`src/rtl/micro_seq_pkg.sv`:
```
// micro_seq_pkg: shared types for the micro-sequencer.
//   next_sel_e   - next-address source select carried by the microword
//   seq_state_e  - sequencer FSM states
//   disp_res_t   - result of an opcode dispatch lookup {hit, addr}
//   dispatch_lookup() - opcode -> micro-address map; a miss sends the
//                       sequencer to its fault entry
package micro_seq_pkg;

    typedef enum logic [1:0] {
        SEL_INC      = 2'b00,
        SEL_JUMP     = 2'b01,
        SEL_DISPATCH = 2'b10,
        SEL_COND     = 2'b11
    } next_sel_e;

    typedef enum logic [1:0] {
        ST_IDLE  = 2'd0,
        ST_RUN   = 2'd1,
        ST_STALL = 2'd2,
        ST_HALT  = 2'd3
    } seq_state_e;

    localparam int DISP_OPC_W  = 6;
    localparam int DISP_ADDR_W = 6;

    typedef struct packed {
        logic                   hit;
        logic [DISP_ADDR_W-1:0] addr;
    } disp_res_t;

    // Dispatch map. Entry points are the first microword of each
    // instruction's microroutine.
    function automatic disp_res_t dispatch_lookup(input logic [DISP_OPC_W-1:0] opc);
        disp_res_t r;
        r.hit  = 1'b1;
        r.addr = '0;
        case (opc)
            6'h00:   r.addr = 6'd16;
            6'h01:   r.addr = 6'd20;
            6'h10:   r.addr = 6'd40;
            6'h23:   r.addr = 6'd12;
            default: r.hit  = 1'b0;
        endcase
        return r;
    endfunction

endpackage

```
`src/rtl/micro_seq_if.sv`:
```
// micro_seq_if: microword / control-store address bundle.
//   master: drives start, stall, halt, next_sel, next_addr, cond, opcode,
//           ucall, uret; observes uaddr, uaddr_vld, busy, fault
//   slave : the sequencer side (directions reversed)
interface micro_seq_if #(
    parameter int UADDR_W = 6,
    parameter int OPC_W   = 6
);
    import micro_seq_pkg::*;

    logic               start;
    logic               stall;
    logic               halt;
    next_sel_e          next_sel;
    logic [UADDR_W-1:0] next_addr;
    logic               cond;
    logic [OPC_W-1:0]   opcode;
    logic               ucall;
    logic               uret;
    logic [UADDR_W-1:0] uaddr;
    logic               uaddr_vld;
    logic               busy;
    logic               fault;

    modport master (
        output start, stall, halt, next_sel, next_addr, cond, opcode, ucall, uret,
        input  uaddr, uaddr_vld, busy, fault
    );

    modport slave (
        input  start, stall, halt, next_sel, next_addr, cond, opcode, ucall, uret,
        output uaddr, uaddr_vld, busy, fault
    );

endinterface

```
`src/rtl/micro_ret_stack.sv`:
```
// micro_ret_stack: LIFO of return micro-addresses for microcode calls.
// Only compiled when MICRO_SEQ_CALL_EN is defined.
//   clk, rst_n    - clock, async active-low reset (clears pointer)
//   clr           - synchronous pointer clear (new microprogram)
//   push/push_data- store a return address (ignored when full)
//   pop           - discard the top entry (ignored when empty)
//   top           - most recently pushed entry
//   full, empty   - occupancy flags
`ifdef MICRO_SEQ_CALL_EN
module micro_ret_stack #(
    parameter int DEPTH = 4,
    parameter int W     = 6
) (
    input  logic         clk,
    input  logic         rst_n,
    input  logic         clr,
    input  logic         push,
    input  logic         pop,
    input  logic [W-1:0] push_data,
    output logic [W-1:0] top,
    output logic         full,
    output logic         empty
);
    localparam int PW = $clog2(DEPTH + 1);
    localparam int AW = (DEPTH > 1) ? $clog2(DEPTH) : 1;

    logic [PW-1:0] ptr;
    logic [PW-1:0] ptr_dec;
    logic [W-1:0]  mem [DEPTH];

    assign full    = (ptr == PW'(DEPTH));
    assign empty   = (ptr == '0);
    assign ptr_dec = ptr - PW'(1);
    assign top     = mem[ptr_dec[AW-1:0]];

    always_ff @(posedge clk or negedge rst_n) begin
        if (!rst_n)              ptr <= '0;
        else if (clr)            ptr <= '0;
        else if (push && !full)  ptr <= ptr + PW'(1);
        else if (pop && !empty)  ptr <= ptr_dec;
    end

    // Storage needs no reset: an entry is only read after it was written.
    always_ff @(posedge clk) begin
        if (!clr && push && !full) mem[ptr[AW-1:0]] <= push_data;
    end
endmodule
`endif

```
`src/rtl/micro_sequencer.sv`:
```
// micro_sequencer: next-micro-address controller for the control store.
//   clk, rst_n - clock, async active-low reset
//   bus        - micro_seq_if.slave: microword fields in, uaddr/uaddr_vld/
//                busy/fault out (uaddr and fault are registered)
// Optional feature macro: MICRO_SEQ_CALL_EN adds a STACK_DEPTH-entry return
// stack for ucall/uret. Without it ucall acts as a jump and uret is ignored.
module micro_sequencer
    import micro_seq_pkg::*;
#(
    parameter int UADDR_W     = 6,
    parameter int OPC_W       = 6,
    parameter int RESET_UADDR = 0,
    parameter int FAULT_UADDR = 63,
    parameter int STACK_DEPTH = 4
) (
    input logic        clk,
    input logic        rst_n,
    micro_seq_if.slave bus
);
    seq_state_e         state, state_nxt;
    logic [UADDR_W-1:0] uaddr, uaddr_nxt, uaddr_inc, sel_addr;
    logic               fault, fault_nxt, sel_fault;
    logic               start_acc, advance;
    disp_res_t          disp;

    // A start is only honoured when no microprogram is running.
    assign start_acc = (state == ST_IDLE || state == ST_HALT) && bus.start;
    // Leaving STALL evaluates the current microword in the same cycle.
    assign advance   = (state == ST_RUN || state == ST_STALL) && !bus.stall && !bus.halt;
    assign uaddr_inc = uaddr + UADDR_W'(1);
    assign disp      = dispatch_lookup(DISP_OPC_W'(bus.opcode));

    // FSM: state register
    always_ff @(posedge clk or negedge rst_n) begin
        if (!rst_n) state <= ST_IDLE;
        else        state <= state_nxt;
    end

    // FSM: next state (stall outranks halt)
    always_comb begin
        state_nxt = state;
        case (state)
            ST_IDLE, ST_HALT: if (bus.start) state_nxt = ST_RUN;
            ST_RUN, ST_STALL: begin
                if (bus.stall)     state_nxt = ST_STALL;
                else if (bus.halt) state_nxt = ST_HALT;
                else               state_nxt = ST_RUN;
            end
            default:           state_nxt = ST_IDLE;
        endcase
    end

    // FSM: outputs
    always_comb begin
        bus.uaddr_vld = (state == ST_RUN || state == ST_STALL);
        bus.busy      = (state == ST_RUN || state == ST_STALL);
    end

    // Plain next_sel decode
    always_comb begin
        sel_addr  = uaddr_inc;
        sel_fault = 1'b0;
        case (bus.next_sel)
            SEL_INC:  sel_addr = uaddr_inc;
            SEL_JUMP: sel_addr = bus.next_addr;
            SEL_DISPATCH: begin
                sel_addr  = disp.hit ? UADDR_W'(disp.addr) : UADDR_W'(FAULT_UADDR);
                sel_fault = !disp.hit;
            end
            SEL_COND: sel_addr = bus.cond ? bus.next_addr : uaddr_inc;
            default:  sel_addr = uaddr_inc;
        endcase
    end

`ifdef MICRO_SEQ_CALL_EN
    logic               push, pop, stk_full, stk_empty;
    logic [UADDR_W-1:0] stk_top;

    micro_ret_stack #(.DEPTH(STACK_DEPTH), .W(UADDR_W)) u_stack (
        .clk       (clk),
        .rst_n     (rst_n),
        .clr       (start_acc),
        .push      (push),
        .pop       (pop),
        .push_data (uaddr_inc),
        .top       (stk_top),
        .full      (stk_full),
        .empty     (stk_empty)
    );

    // Priority once advancing: uret > ucall > next_sel.
    always_comb begin
        uaddr_nxt = uaddr;
        fault_nxt = fault;
        push      = 1'b0;
        pop       = 1'b0;
        if (start_acc) begin
            uaddr_nxt = UADDR_W'(RESET_UADDR);
            fault_nxt = 1'b0;
        end else if (advance) begin
            if (bus.uret) begin
                if (stk_empty) begin
                    uaddr_nxt = UADDR_W'(FAULT_UADDR);
                    fault_nxt = 1'b1;
                end else begin
                    uaddr_nxt = stk_top;
                    pop       = 1'b1;
                end
            end else if (bus.ucall) begin
                if (stk_full) begin
                    uaddr_nxt = UADDR_W'(FAULT_UADDR);
                    fault_nxt = 1'b1;
                end else begin
                    uaddr_nxt = bus.next_addr;
                    push      = 1'b1;
                end
            end else begin
                uaddr_nxt = sel_addr;
                fault_nxt = fault | sel_fault;
            end
        end
    end
`else
    logic unused_uret;
    assign unused_uret = bus.uret;

    always_comb begin
        uaddr_nxt = uaddr;
        fault_nxt = fault;
        if (start_acc) begin
            uaddr_nxt = UADDR_W'(RESET_UADDR);
            fault_nxt = 1'b0;
        end else if (advance) begin
            if (bus.ucall) begin
                uaddr_nxt = bus.next_addr;
            end else begin
                uaddr_nxt = sel_addr;
                fault_nxt = fault | sel_fault;
            end
        end
    end
`endif

    always_ff @(posedge clk or negedge rst_n) begin
        if (!rst_n) begin
            uaddr <= '0;
            fault <= 1'b0;
        end else begin
            uaddr <= uaddr_nxt;
            fault <= fault_nxt;
        end
    end

    assign bus.uaddr = uaddr;
    assign bus.fault = fault;

endmodule

```
`src/flat_wrapper.sv`:
```
// flat-port wrapper written by rule: the top's interface ports become plain ports
module micro_sequencer_flat import micro_seq_pkg::*;
#(
    parameter int UADDR_W     = 6,
    parameter int OPC_W       = 6,
    parameter int RESET_UADDR = 0,
    parameter int FAULT_UADDR = 63,
    parameter int STACK_DEPTH = 4
)
  (clk, rst_n, bus_start, bus_stall, bus_halt, bus_next_sel, bus_next_addr, bus_cond, bus_opcode, bus_ucall, bus_uret, bus_uaddr, bus_uaddr_vld, bus_busy, bus_fault);
  micro_seq_if #(.UADDR_W(UADDR_W), .OPC_W(OPC_W)) bus_i ();
  input logic clk;
  input logic rst_n;
  input wire logic [$bits(bus_i.start)-1:0] bus_start;
  input wire logic [$bits(bus_i.stall)-1:0] bus_stall;
  input wire logic [$bits(bus_i.halt)-1:0] bus_halt;
  input wire logic [$bits(bus_i.next_sel)-1:0] bus_next_sel;
  input wire logic [$bits(bus_i.next_addr)-1:0] bus_next_addr;
  input wire logic [$bits(bus_i.cond)-1:0] bus_cond;
  input wire logic [$bits(bus_i.opcode)-1:0] bus_opcode;
  input wire logic [$bits(bus_i.ucall)-1:0] bus_ucall;
  input wire logic [$bits(bus_i.uret)-1:0] bus_uret;
  output wire logic [$bits(bus_i.uaddr)-1:0] bus_uaddr;
  output wire logic [$bits(bus_i.uaddr_vld)-1:0] bus_uaddr_vld;
  output wire logic [$bits(bus_i.busy)-1:0] bus_busy;
  output wire logic [$bits(bus_i.fault)-1:0] bus_fault;
  assign bus_i.start = bus_start;
  assign bus_i.stall = bus_stall;
  assign bus_i.halt = bus_halt;
  assign bus_i.next_sel = bus_next_sel;
  assign bus_i.next_addr = bus_next_addr;
  assign bus_i.cond = bus_cond;
  assign bus_i.opcode = bus_opcode;
  assign bus_i.ucall = bus_ucall;
  assign bus_i.uret = bus_uret;
  assign bus_uaddr = bus_i.uaddr;
  assign bus_uaddr_vld = bus_i.uaddr_vld;
  assign bus_busy = bus_i.busy;
  assign bus_fault = bus_i.fault;
  micro_sequencer #(.UADDR_W(UADDR_W), .OPC_W(OPC_W), .RESET_UADDR(RESET_UADDR), .FAULT_UADDR(FAULT_UADDR), .STACK_DEPTH(STACK_DEPTH)) u_core (.clk(clk), .rst_n(rst_n), .bus(bus_i));
endmodule
```
`config.mk`:
```
export PLATFORM = ihp-sg13g2
export DESIGN_NAME = micro_sequencer_flat
export DESIGN_NICKNAME = d
export VERILOG_FILES = /design/src/rtl/micro_seq_pkg.sv /design/src/rtl/micro_seq_if.sv /design/src/rtl/micro_ret_stack.sv /design/src/rtl/micro_sequencer.sv /design/src/flat_wrapper.sv
export SDC_FILE = /design/constraint.sdc
export NUM_CORES = 1
export LEC_CHECK = 0
export BUFFER_PORTS_ARGS = -buffer_cell sg13g2_buf_2
export CAP_MARGIN = 20
export CORE_AREA = 20 20 83 86
export CTS_BUF_LIST = sg13g2_buf_8
export CTS_CLUSTER_SIZE = 8
export DETAILED_ROUTE_END_ITERATION = 8
export DIE_AREA = 0 0 103 106
export PLACE_DENSITY = 0.49
export SLEW_MARGIN = 15
export SYNTH_ARGS = -nofsm -noshare
export SYNTH_HDL_FRONTEND = slang
export SYNTH_SLANG_ARGS = --single-unit
```
`constraint.sdc`:
```
create_clock -name clk -period 1.2 [get_ports clk]
set_input_delay 0.12 -clock clk [delete_from_list [all_inputs] [get_ports clk]]
set_output_delay 0.12 -clock clk [all_outputs]
set_load 0.05 [all_outputs]
```
# ---- Word level (Yosys, flattened, before mapping)
# Cells that the tools add are included.
dict set report op_classes {
  n_bitwise 1
  eq_ne 11
  muxes 16
  reduce_logical 16
  addsub 1
}
# op count
set op_table {}
lappend op_table {{case mux 6 bit (4 select lines)} 2}
lappend op_table {{two-way mux 6 bit} 5}
lappend op_table {{== test 2 bit (second input constant)} 4}
lappend op_table {{adder 6 x 1 -> 6 bit (second input constant)} 1}
lappend op_table {{== test 6 x 1 -> 1 bit (second input constant)} 1}
lappend op_table {{== test 6 x 5 -> 1 bit (second input constant)} 1}
lappend op_table {{== test 6 bit (second input constant)} 1}
lappend op_table {{zero test 6 bit} 1}
lappend op_table {{two-way mux 2 bit} 3}
lappend op_table {{two-way mux 1 bit} 5}
lappend op_table {{== test 2 x 1 -> 1 bit (second input constant)} 2}
lappend op_table {{zero test 2 bit} 2}
lappend op_table {{case mux 2 bit (2 select lines)} 1}
lappend op_table {{OR reduction 2 bit} 2}
lappend op_table {{OR reduction 4 bit} 1}
lappend op_table {{logical AND 1 bit} 3}
lappend op_table {{zero test 1 bit} 3}
lappend op_table {{logical OR 1 bit} 2}
lappend op_table {{inequality test 2 x 1 -> 1 bit (second input constant)} 1}
lappend op_table {{inequality test 2 bit (second input constant)} 1}
lappend op_table {{AND reduction 2 bit} 1}
lappend op_table {{nonzero test 2 bit} 1}
lappend op_table {{OR 1 bit} 1}
dict set report totals {
  elab_cells 48
  reg_bits 9
  out_inout_bits 9
  in_bits 22
}

# ---- Logic depth before layout (Yosys ltp)
# Gate-level depths: netlist of run 1.
dict set report logic_depth {
  word_depth 9
  depth_mapped 7
  depth_no_buf 6
}

# ---- Worst setup path before layout of run 1
# No wires, ideal clock.
dict set report synth_path {
  path_kind {reg-to-reg}
  startpoint {register u_core.state[1]}
  endpoint {register u_core.uaddr[4], in the netlist u_core.bus.uaddr[4]}
  setup_slack_ns 0.184
  n_path_buf 0
  t_required_ns 1.081
  stages_incl_launch_ff 7
  arrival_ns 0.897
  cell_sequence {dfrbpq_1 -> xnor2_1 -> inv_4 -> mux2_2 -> nor2_2 -> a22oi_1 -> or2_1}
}
dict set report synth_via {
  elab_chain_cells 5
  elab_cells_between_ends 11
  cone_classes {3 x eq/ne; 1 x mux; 7 x reduce/logical}
}
# element line_no
set synth_rtl {}
lappend synth_rtl {{start: declaration} micro_sequencer.sv:20} ;# seq_state_e state, state_nxt;
lappend synth_rtl {{start signal: assignment} micro_sequencer.sv:36} ;# else state <= state_nxt;
lappend synth_rtl {{== test 2 x 1 -> 1 bit or == test 2 bit (tied branches)} n/a}
lappend synth_rtl {{logical OR 1 bit (*)} n/a}
lappend synth_rtl {{net bus_busy} flat_wrapper.sv:25} ;# output wire logic [$bits(bus_i.busy)-1:0] bus_busy;
lappend synth_rtl {{logical AND 1 bit (*) (2 in series)} micro_sequencer.sv:29} ;# assign advance = (state == ST_RUN || state == ST_STALL) && !bus.stall && !bus.halt;
lappend synth_rtl {{nonzero test 2 bit (no source line) (*)} n/a}
lappend synth_rtl {{end signal: assignment} micro_sequencer.sv:149} ;# uaddr <= uaddr_nxt;
lappend synth_rtl {{end: declaration} micro_sequencer.sv:21} ;# logic [UADDR_W-1:0] uaddr, uaddr_nxt, uaddr_inc, sel_addr;
# The timed path passes the listed nets; every way through them passes the cells marked *.
# A chain may end at the register's enable or synchronous reset.

# ---- Worst setup path in the final report of run 1
dict set report layout_path {
  startpoint {register u_core.state[1]}
  endpoint {register u_core.uaddr[5], in the netlist u_core.bus.uaddr[5]}
}
dict set report layout_via {
  elab_chain_cells 5
  elab_cells_between_ends 11
  cone_classes {3 x eq/ne; 1 x mux; 7 x reduce/logical}
}
# element line_no
set layout_rtl {}
lappend layout_rtl {{== test 2 x 1 -> 1 bit or == test 2 bit (tied branches)} micro_sequencer.sv:29}
lappend layout_rtl {{logical OR 1 bit} micro_sequencer.sv:29}
lappend layout_rtl {{logical AND 1 bit (2 in series)} micro_sequencer.sv:29}
lappend layout_rtl {{nonzero test 2 bit (no source line)} n/a}
# Parallel ways exist; a longest one is shown, timed or not.

==> impl_metrics.py, run 1 <==
metrics = {
    "drt": {
        "drt_pass1_iterations": 2,
        "drt_wl_total_um": 2710,
        "drtIter0Drc": 45,
        "drc": 0,
        "wl_metal4_um": 28,
        "drt.antenna.violating_nets": 0,
        "routed_via_density": 5.65,
        "wl_metal3_um": 1310,
        "wl_per_cell_um": 24.2,
        "wl_metal2_um": 1380,
        "via_count": 633,
    },
    "placement": {
        "place_congestion": 0.546,
        "place_ws_ps": 141,
        "dp.cells": 108,
        "dp_hpwl_um": 2270,
        "io_buffers": 29,
    },
    "timing": {
        "max_freq_mhz": 945,
        "slew_violations": 0,
        "worst_pin_slew_ps": 312,
        "worst_slack_ps": 141,
        "period_needed_ps": 1060,
        "skew_ps": 0.120,
        "tns_ps": 0,
        "max_slew_margin_pct": 87.5,
        "rsz0062_at_grt": "false",
        "finalCritPeriodShare_pct": 88.2,
        "hold_viol_final": 0,
        "drv_fanout": 0,
        "setup_viol": 0,
    },
    "logic_synthesis": {
        "synth_top_area_share_pct": 38.9,
        "yosysMostFrequentCell": "a22oi_1",
        "netlist_area_um2": 1130,
        "ys_types": 25,
        "ys_warn_count": 1,
        "synth_top_cell_by_area": "dfrbpq_1",
        "netlist_instances": 80,
        "syn_area_per_cell_um2": 14.2,
        "synth_nets": 102,
        "synth_ff_type": "dfrbpq_1",
        "synth_area_leaders": "dfrbpq_1, a22oi_1, a21oi_1",
        "ys_ff_latch": 9,
        "ys_top_cells_by_count": "a22oi_1, dfrbpq_1, a21oi_1, nand2b_1, o21ai_1",
        "yosysSeqAreaShare_pct": 38.9,
    },
    "cts": {
        "cts_buffer_depth": 2,
        "clockRootBuffer": "buf_8",
        "post-cts-setup-buffers": 0,
        "cts_tree": "done",
        "cts_made_buffers": 3,
        "cts_resized": 0,
        "cts_max_level": 1,
        "clkLatencyLatePin_ps": 120,
        "cts_hold_buf": 0,
        "clk_pin_slew_worst_paths_ps": 20,
        "cts_sinks": 9,
    },
    "cells_and_area": {
        "fin_nets": 135,
        "fin_util_pct": 38.8,
        "fin_cells": 112,
        "drive_above_1_share_pct": 33.0,
        "area_growth_pct": 29.1,
        "diodes": 0,
    },
    "power": {
        "vdd_ir_drop_max_mv": 4.48,
        "p_leak_uw": 0.151,
        "power.total_uw": 1720,
        "p_per_area_nw_per_um2": 1170,
    },
    "outcome": {
        "status": "complete, no violations",
    },
    "setup_path": {
        "start_kind": "flip-flop",
        "cp_data_arrival_time_ps": 1040,
        "required_ps": 1190,
        "cp-end-kind": "flip-flop",
        "worstSetupPathType": "reg2reg",
        "regToRegStartpoint": "u_core.state[1]$_DFFE_PN0P_",
        "reg2reg_slack_ps": 140,
        "critPathMaxFanout": 5,
        "worstReg2RegEnd": "u_core.bus.uaddr[5]$_DFFE_PN0P_",
        "r2r_cells": 6,
    },
    "grt": {
        "antenna_found_initial": 0,
        "grt_pass1_vias": 672,
        "grt_max_degree": 8,
        "track_usage_pct": 3.59,
        "grt_pass1_wl_um": 4220,
        "grt_overflow": 0,
    },
    "min_path": {
        "hp-start": "bus_start",
        "holdPathEnd": "u_core.bus.fault$_DFFE_PN0P_",
        "min_path_cells": 2,
        "hold_path_class": "in2reg",
    },
    "floorplanning": {
        "die_y_um": 106,
        "die-width_um": 103,
        "rows": 16,
        "ios": 31,
        "design.die.area_um2": 10900,
        "initial_utilization_pct": 30.0,
        "core_um2": 3770,
        "taps": 0,
    },
    "run": {
        "cap_viol_max_count": 0,
    },
}
-- critical path, cell delays in order (launching register included) --
cell and delay, ps:
dfrbpq_1 190, xnor2_1 200, inv_4 70, nand2_2 60
nor2_1 230, a22oi_1 110, o21ai_1 60
-- layout by cell type, fill, tap and decap left out, types with 4 or more instances in the layout --
master    count
buf_2        29
a22oi_1      11
dfrbpq_1      9
nand2b_1      7
a21oi_1       7
o21ai_1       6
nor2_1        5
inv_1         5
xnor2_1       4
or2_1         4
-- cell type report --
cell class | count | area, um2
clock buffers | 3 | 70.8
multi-input cells | 64 | 644
fillers | 260 | 2310
repair buffers | 30 | 270
clock inverters | 1 | 5.44
inverters | 5 | 32.7
flip-flops and latches | 9 | 441
-- per-stage QoR --
step                      hold WS (ps)  instance area [um2]
after floorplan                    199                 1130
after global placement             272                 1390
after detailed placement           276                 1390
after CTS                          149                 1460
after global routing               156                 1460
final                              149                 1460
-- kinds of logic (layout without fill, tap and decap cells) --
kind of cell | after synthesis | count (layout) | share of synthesized area (%)
XOR/XNOR | 5 | 5 | 6.40
AO/OA/AOI/OAI | 24 | 24 | 20.9
flip-flops | 9 | 9 | 38.9
multiplexers | 1 | 1 | 1.76
buffers and inverters | 7 | 39 | 4.32
AND/OR/NAND/NOR | 34 | 34 | 27.7
-- layer usage --
metal	vias up	global-route usage, %	share of wire, %
Metal5	-	0	0
Metal4	0	0	1.0
Metal3	5	6.06	48
Metal2	276	8.69	51
Metal1	352	-	-
-- sequential cells by signal, summed over array words and instances, names as in the netlist --
register,cells
u_core.bus.uaddr,6
u_core.state,2
u_core.bus.fault,1
-- how the worst max path moves through the flow --
stage,from,to
5_1_grt,u_core.state[1]$_DFFE_PN0P_,u_core.bus.uaddr[4]$_DFFE_PN0P_
2_1_floorplan,u_core.state[1]$_DFFE_PN0P_,u_core.bus.uaddr[4]$_DFFE_PN0P_
4_1_cts,u_core.state[1]$_DFFE_PN0P_,u_core.bus.uaddr[4]$_DFFE_PN0P_
3_5_place_dp,u_core.state[1]$_DFFE_PN0P_,u_core.bus.uaddr[4]$_DFFE_PN0P_
6_report,u_core.state[1]$_DFFE_PN0P_,u_core.bus.uaddr[5]$_DFFE_PN0P_
3_3_place_gp,u_core.state[1]$_DFFE_PN0P_,u_core.bus.uaddr[4]$_DFFE_PN0P_
-- where the power goes --
group	switching, uW	internal (uW)
clock network	76.2	186
registers	91.3	601
logic	506	257
total	673	1040
Note: power is estimated with default switching activity, not from simulation.
==> run 2: changes to the inputs <==
--- a/config.mk
+++ b/config.mk
@@ -8,7 +8,7 @@
 export BUFFER_PORTS_ARGS = -buffer_cell sg13g2_buf_2
 export CAP_MARGIN = 20
 export CORE_AREA = 20 20 83 86
-export CTS_BUF_LIST = sg13g2_buf_8
+export CTS_BUF_LIST = sg13g2_buf_2 sg13g2_buf_4 sg13g2_buf_8
 export CTS_CLUSTER_SIZE = 8
 export DETAILED_ROUTE_END_ITERATION = 8
 export DIE_AREA = 0 0 103 106
==> impl_metrics.py, run 2 (synthesis gave the netlist of run 1 again) <==
metrics = {
    "outcome": {
        "status": "complete, no violations",
    },
    "timing": {
        "slew_violations": 0,
        "worst_pin_slew_ps": 312,
        "max_freq_mhz": 937,
        "max_slew_margin_pct": 87.6,
        "fin_hold_ws_ps": 114,
        "worst_slack_ps": 133,
        "setup_viol": 0,
        "period_needed_ps": 1070,
        "tns_ps": 0,
        "finalCritPeriodShare_pct": 88.9,
        "drv_fanout": 0,
        "rsz0062_at_grt": "false",
        "skew_ps": 3.82,
        "hold_viol_final": 0,
    },
    "grt": {
        "antenna_found_initial": 0,
        "track_usage_pct": 3.58,
        "grt_pass1_wl_um": 4200,
        "grt_pass1_vias": 674,
        "grt_overflow": 0,
        "grt_max_degree": 8,
    },
    "drt": {
        "via_count": 632,
        "wl_metal3_um": 1310,
        "drt_wl_total_um": 2700,
        "wl_per_cell_um": 24.1,
        "drtIter0Drc": 26,
        "drt.antenna.violating_nets": 0,
        "drc": 0,
        "drt_pass1_iterations": 2,
        "wl_metal4_um": 44,
        "wl_metal2_um": 1350,
        "routed_via_density": 5.64,
    },
    "cells_and_area": {
        "area_growth_pct": 25.3,
        "top_register": "u_core.bus.uaddr",
        "final_cell_area_um2": 1420,
        "largest_register_ffs": 6,
        "diodes": 0,
        "drive_above_1_share_pct": 33.0,
        "layout_commonest_cell": "buf_2",
        "fin_nets": 135,
        "reg_top3": "u_core.bus.uaddr (6), u_core.state (2), u_core.bus.fault (1)",
        "final_cell_mix": "buf_2, a22oi_1, dfrbpq_1",
    },
    "floorplanning": {
        "initial_utilization_pct": 30.0,
        "rows": 16,
        "core_um2": 3770,
        "design.die.area_um2": 10900,
        "taps": 0,
        "ios": 31,
        "die_y_um": 106,
        "die-width_um": 103,
    },
    "min_path": {
        "min_path_cells": 2,
        "hold_path_class": "in2reg",
    },
    "setup_path": {
        "critical-path-top-delay-family": "XOR/XNOR gates",
        "cp-end-kind": "flip-flop",
        "required_ps": 1240,
        "crit_path_max_incr_delay_ps": 230,
        "cp.depth": 6,
        "start_kind": "flip-flop",
        "worstPathCellList": "xnor2_1, inv_4, mux2_2, nor2_2, a22oi_1, or2_1",
        "cp_data_arrival_time_ps": 1110,
        "worstSetupPathType": "reg2reg",
        "r2r_cells": 6,
        "critPathMaxFanout": 6,
        "cpMaxStageDelayCell": "xnor2_1",
        "path_buf_inv": 1,
    },
    "cts": {
        "cts_sinks": 9,
        "clkLatencyLatePin_ps": 150,
        "clockRootBuffer": "buf_2",
        "cts_made_buffers": 3,
        "clk_pin_slew_worst_paths_ps": 50,
        "post-cts-setup-buffers": 0,
        "cts_resized": 0,
        "cts_buffer_depth": 2,
        "cts_tree": "done",
        "cts_max_level": 1,
        "cts_hold_buf": 0,
    },
    "power": {
        "vdd_ir_drop_max_mv": 8.49,
        "p_leak_uw": 0.152,
        "p_per_area_nw_per_um2": 1100,
    },
    "placement": {
        "place_ws_ps": 141,
        "post_dp_cell_area_um2": 1390,
        "place_congestion": 0.546,
        "io_buffers": 29,
        "dp_hpwl_um": 2270,
    },
    "run": {
        "cap_viol_max_count": 0,
    },
}
[run 2: path summary, 6_finish.rpt]
path / start / slack, ps / to
max: u_core.state[1]$_DFFE_PN0P_ / 130 / u_core.bus.uaddr[4]$_DFFE_PN0P_
min: bus_start / 110 / u_core.bus.fault$_DFFE_PN0P_
max reg2reg: u_core.state[1]$_DFFE_PN0P_ / 130 / u_core.bus.uaddr[4]$_DFFE_PN0P_
min reg2reg: u_core.bus.fault$_DFFE_PN0P_ / 290 / u_core.bus.fault$_DFFE_PN0P_
max in group asynchronous: rst_n / 800 / u_core.state[0]$_DFFE_PN0P_
min in group asynchronous: rst_n / 140 / u_core.bus.uaddr[2]$_DFFE_PN0P_
[run 2: worst reg2reg max path: stages (launching register included)]
cell and delay, ps:
dfrbpq_1 210, xnor2_1 230, inv_4 80, mux2_2 200
nor2_2 60, a22oi_1 70, or2_1 110
[run 2: final cells by class]
| type | count | area (um2) |
|---|---|---|
| flip-flops and latches | 9 | 441 |
| clock buffers | 3 | 27.2 |
| fillers | 265 | 2350 |
| inverters | 5 | 32.7 |
| repair buffers | 30 | 270 |
| multi-input cells | 64 | 644 |
| clock inverters | 1 | 5.44 |
[run 2: layer usage]
layer / up-vias / part of all wire, % / track usage (%)
Metal5: - / 0 / 0
Metal3: 7 / 48 / 6.06
Metal1: 351 / - / -
Metal2: 274 / 50 / 8.64
Metal4: 0 / 1.6 / 0
[run 2: per-stage QoR]
| step | power [uW] | instances | utilization, % |
|---|---|---|---|
| 2_1_floorplan | 1250 | 80 | - |
| 3_3_place_gp | 1460 | 108 | 36.8 |
| 3_5_place_dp | 1470 | 108 | 36.8 |
| 4_1_cts | 1580 | 112 | 37.6 |
| 5_1_grt | 1650 | 112 | 37.6 |
| 6_report | 1570 | 112 | 37.6 |
[run 2: power breakdown]
group | internal (uW) | total, uW | switching (uW)
sequential | 597 | 689 | 91.2
clock | 52.1 | 114 | 61.4
combinational | 257 | 763 | 506
total | 906 | 1570 | 659
==> run 3: changes to the inputs <==
--- a/config.mk
+++ b/config.mk
@@ -7,11 +7,12 @@
 export LEC_CHECK = 0
 export BUFFER_PORTS_ARGS = -buffer_cell sg13g2_buf_2
 export CAP_MARGIN = 20
-export CORE_AREA = 20 20 83 86
+export CORE_AREA = 18 18 81 84
 export CTS_BUF_LIST = sg13g2_buf_2 sg13g2_buf_4 sg13g2_buf_8
 export CTS_CLUSTER_SIZE = 8
 export DETAILED_ROUTE_END_ITERATION = 8
-export DIE_AREA = 0 0 103 106
+export DIE_AREA = 0 0 99 102
+export GPL_TIMING_DRIVEN = 0
 export PLACE_DENSITY = 0.49
 export SLEW_MARGIN = 15
 export SYNTH_ARGS = -nofsm -noshare
==> impl_metrics.py, run 3 (synthesis gave the netlist of run 1 again) <==
metrics = {
    "setup_path": {
        "r2r_cells": 6,
        "worstPathCellList": "xnor2_1, inv_4, mux2_2, nor2_2, a22oi_1, or2_1",
        "crit_path_max_incr_delay_ps": 220,
        "cpMaxStageDelayCell": "xnor2_1",
        "cp-end-kind": "flip-flop",
        "start_kind": "flip-flop",
        "cp_data_arrival_time_ps": 1110,
        "critical-path-top-delay-family": "XOR/XNOR gates",
        "reg2reg_slack_ps": 150,
        "regToRegStartpoint": "u_core.state[1]$_DFFE_PN0P_",
        "required_ps": 1250,
        "critPathMaxFanout": 6,
        "path_buf_inv": 1,
        "worstSetupPathType": "reg2reg",
        "worstReg2RegEnd": "u_core.bus.uaddr[4]$_DFFE_PN0P_",
    },
    "cells_and_area": {
        "drive_above_1_share_pct": 33.3,
        "fin_util_pct": 35.8,
        "multi_input_area_um2": 644,
        "seq_area_um2": 441,
        "layout_commonest_cell": "buf_2",
        "diodes": 0,
        "final_cell_mix": "buf_2, a22oi_1, dfrbpq_1",
        "top_register": "u_core.bus.uaddr",
        "area_growth_pct": 26.7,
        "largest_register_ffs": 6,
        "fillCellCount": 282,
        "reg_top3": "u_core.bus.uaddr (6), u_core.state (2), u_core.bus.fault (1)",
        "fin_nets": 137,
    },
    "power": {
        "netSwitchingPower_uw": 664,
        "seq_power_share_pct": 43.7,
        "switching_share_pct": 42.0,
        "p_leak_uw": 0.165,
        "combPwrFrac_pct": 48.8,
        "power.internal_uw": 917,
        "p_per_area_nw_per_um2": 1100,
        "clkPwrFrac_pct": 7.5,
        "vdd_ir_drop_max_mv": 5.57,
    },
    "grt": {
        "track_usage_pct": 4.13,
        "grt_pass1_vias": 703,
        "grt_max_degree": 9,
        "grt_overflow": 0,
        "antenna_found_initial": 0,
        "grt_pass1_wl_um": 4480,
    },
    "drt": {
        "wl_metal2_um": 1560,
        "drt.antenna.violating_nets": 0,
        "wl_per_cell_um": 23.7,
        "drt_wl_total_um": 2700,
        "drc": 0,
        "via_count": 657,
        "wl_metal4_um": 12,
        "drt_pass1_iterations": 4,
        "wl_metal3_um": 1130,
        "routed_via_density": 5.76,
        "drtIter0Drc": 18,
    },
    "floorplanning": {
        "taps": 0,
        "design.die.area_um2": 10100,
        "die-width_um": 99,
        "core_um2": 4010,
        "initial_utilization_pct": 28.3,
        "ios": 31,
        "rows": 17,
        "die_y_um": 102,
    },
    "placement": {
        "io_buffers": 29,
        "place_congestion": 0.489,
        "dp_hpwl_um": 2240,
    },
    "run": {
        "cap_viol_max_count": 0,
    },
    "timing": {
        "hold_viol_final": 0,
        "tns_ps": 0,
        "worst_pin_slew_ps": 302,
        "finalCritPeriodShare_pct": 87.8,
        "max_slew_margin_pct": 88.0,
        "slew_violations": 0,
        "drv_fanout": 0,
        "max_freq_mhz": 949,
        "period_needed_ps": 1050,
        "setup_viol": 0,
        "skew_ps": 7.62,
        "rsz0062_at_grt": "false",
    },
    "cts": {
        "cts_buffer_depth": 2,
        "clkLatencyLatePin_ps": 160,
        "cts_made_buffers": 3,
        "cts_tree": "done",
        "post-cts-setup-buffers": 0,
        "cts_hold_buf": 0,
        "cts_sinks": 9,
        "clockRootBuffer": "buf_2",
        "clk_pin_slew_worst_paths_ps": 60,
        "cts_resized": 0,
        "cts_max_level": 1,
    },
    "min_path": {
        "hp-start": "bus_start",
        "holdPathEnd": "u_core.bus.fault$_DFFE_PN0P_",
        "hold_path_class": "in2reg",
        "min_path_cells": 2,
    },
    "outcome": {
        "status": "complete, no violations",
    },
}
==> run 3: cell count changes in the layout (fill, tap and decap cells not counted) <==
cell / before / now
buf_1: 1 / 2
buf_2: 32 / 33
==> run 3: layout make-up <==
type	count	area share [%]
buffer	2	1.14
clock buffer	3	1.89
clock inverter	1	0.379
inverter	5	2.27
multi-input combinational	64	44.8
sequential	9	30.7
timing repair buffer	30	18.8
==> run 3: how the worst max path moves through the flow <==
stage                                      startpoint                              end  slack (ps)  depth (start not counted)
after detailed placement  u_core.state[1]$_DFFE_PN0P_  u_core.bus.uaddr[4]$_DFFE_PN0P_         150                          6
final                     u_core.state[1]$_DFFE_PN0P_  u_core.bus.uaddr[4]$_DFFE_PN0P_         150                          6
after floorplan           u_core.state[1]$_DFFE_PN0P_  u_core.bus.uaddr[4]$_DFFE_PN0P_         180                          6
after global routing      u_core.state[1]$_DFFE_PN0P_  u_core.bus.uaddr[4]$_DFFE_PN0P_          40                          6
after global placement    u_core.state[1]$_DFFE_PN0P_     u_core.bus.fault$_DFFE_PN0P_         160                          7
after CTS                 u_core.state[1]$_DFFE_PN0P_  u_core.bus.uaddr[4]$_DFFE_PN0P_         130                          6
==> run 3: stage by stage <==
| step | power, uW | cells | setup WS [ps] | area [um2] | hold WS, ps |
|---|---|---|---|---|---|
| after floorplan | 1250 | 80 | 184 | 1130 | 199 |
| after global placement | 1480 | 109 | 162 | 1400 | 273 |
| after detailed placement | 1480 | 110 | 150 | 1400 | 272 |
| after CTS | 1600 | 114 | 130 | 1440 | 89.5 |
| after global routing | 1680 | 114 | 42.5 | 1440 | 79.4 |
| final | 1580 | 114 | 146 | 1440 | 97.8 |
==> run 3: metal layers <==
layer   global-route usage (%)  share of wire [%]  vias up
Metal1                       -                  -      357
Metal5                       0                  0        -
Metal2                    11.0                 58      294
Metal3                    6.06                 42        6
Metal4                       0               0.44        0
==> run 3: power groups by stage <==
stage | combinational, uW | sequential, uW | clock (uW)
after global routing | 831 | 712 | 141
after floorplan | 397 | 850 | 0
after global placement | 774 | 703 | 0
after detailed placement | 779 | 701 | 0
final | 772 | 691 | 118
after CTS | 781 | 694 | 124
==> run 3: worst reg2reg max path, stage by stage (launching register included) <==
cell and delay [ps]:
dfrbpq_1 210, xnor2_1 220, inv_4 80, mux2_2 200, nor2_2 60, a22oi_1 70
or2_1 110
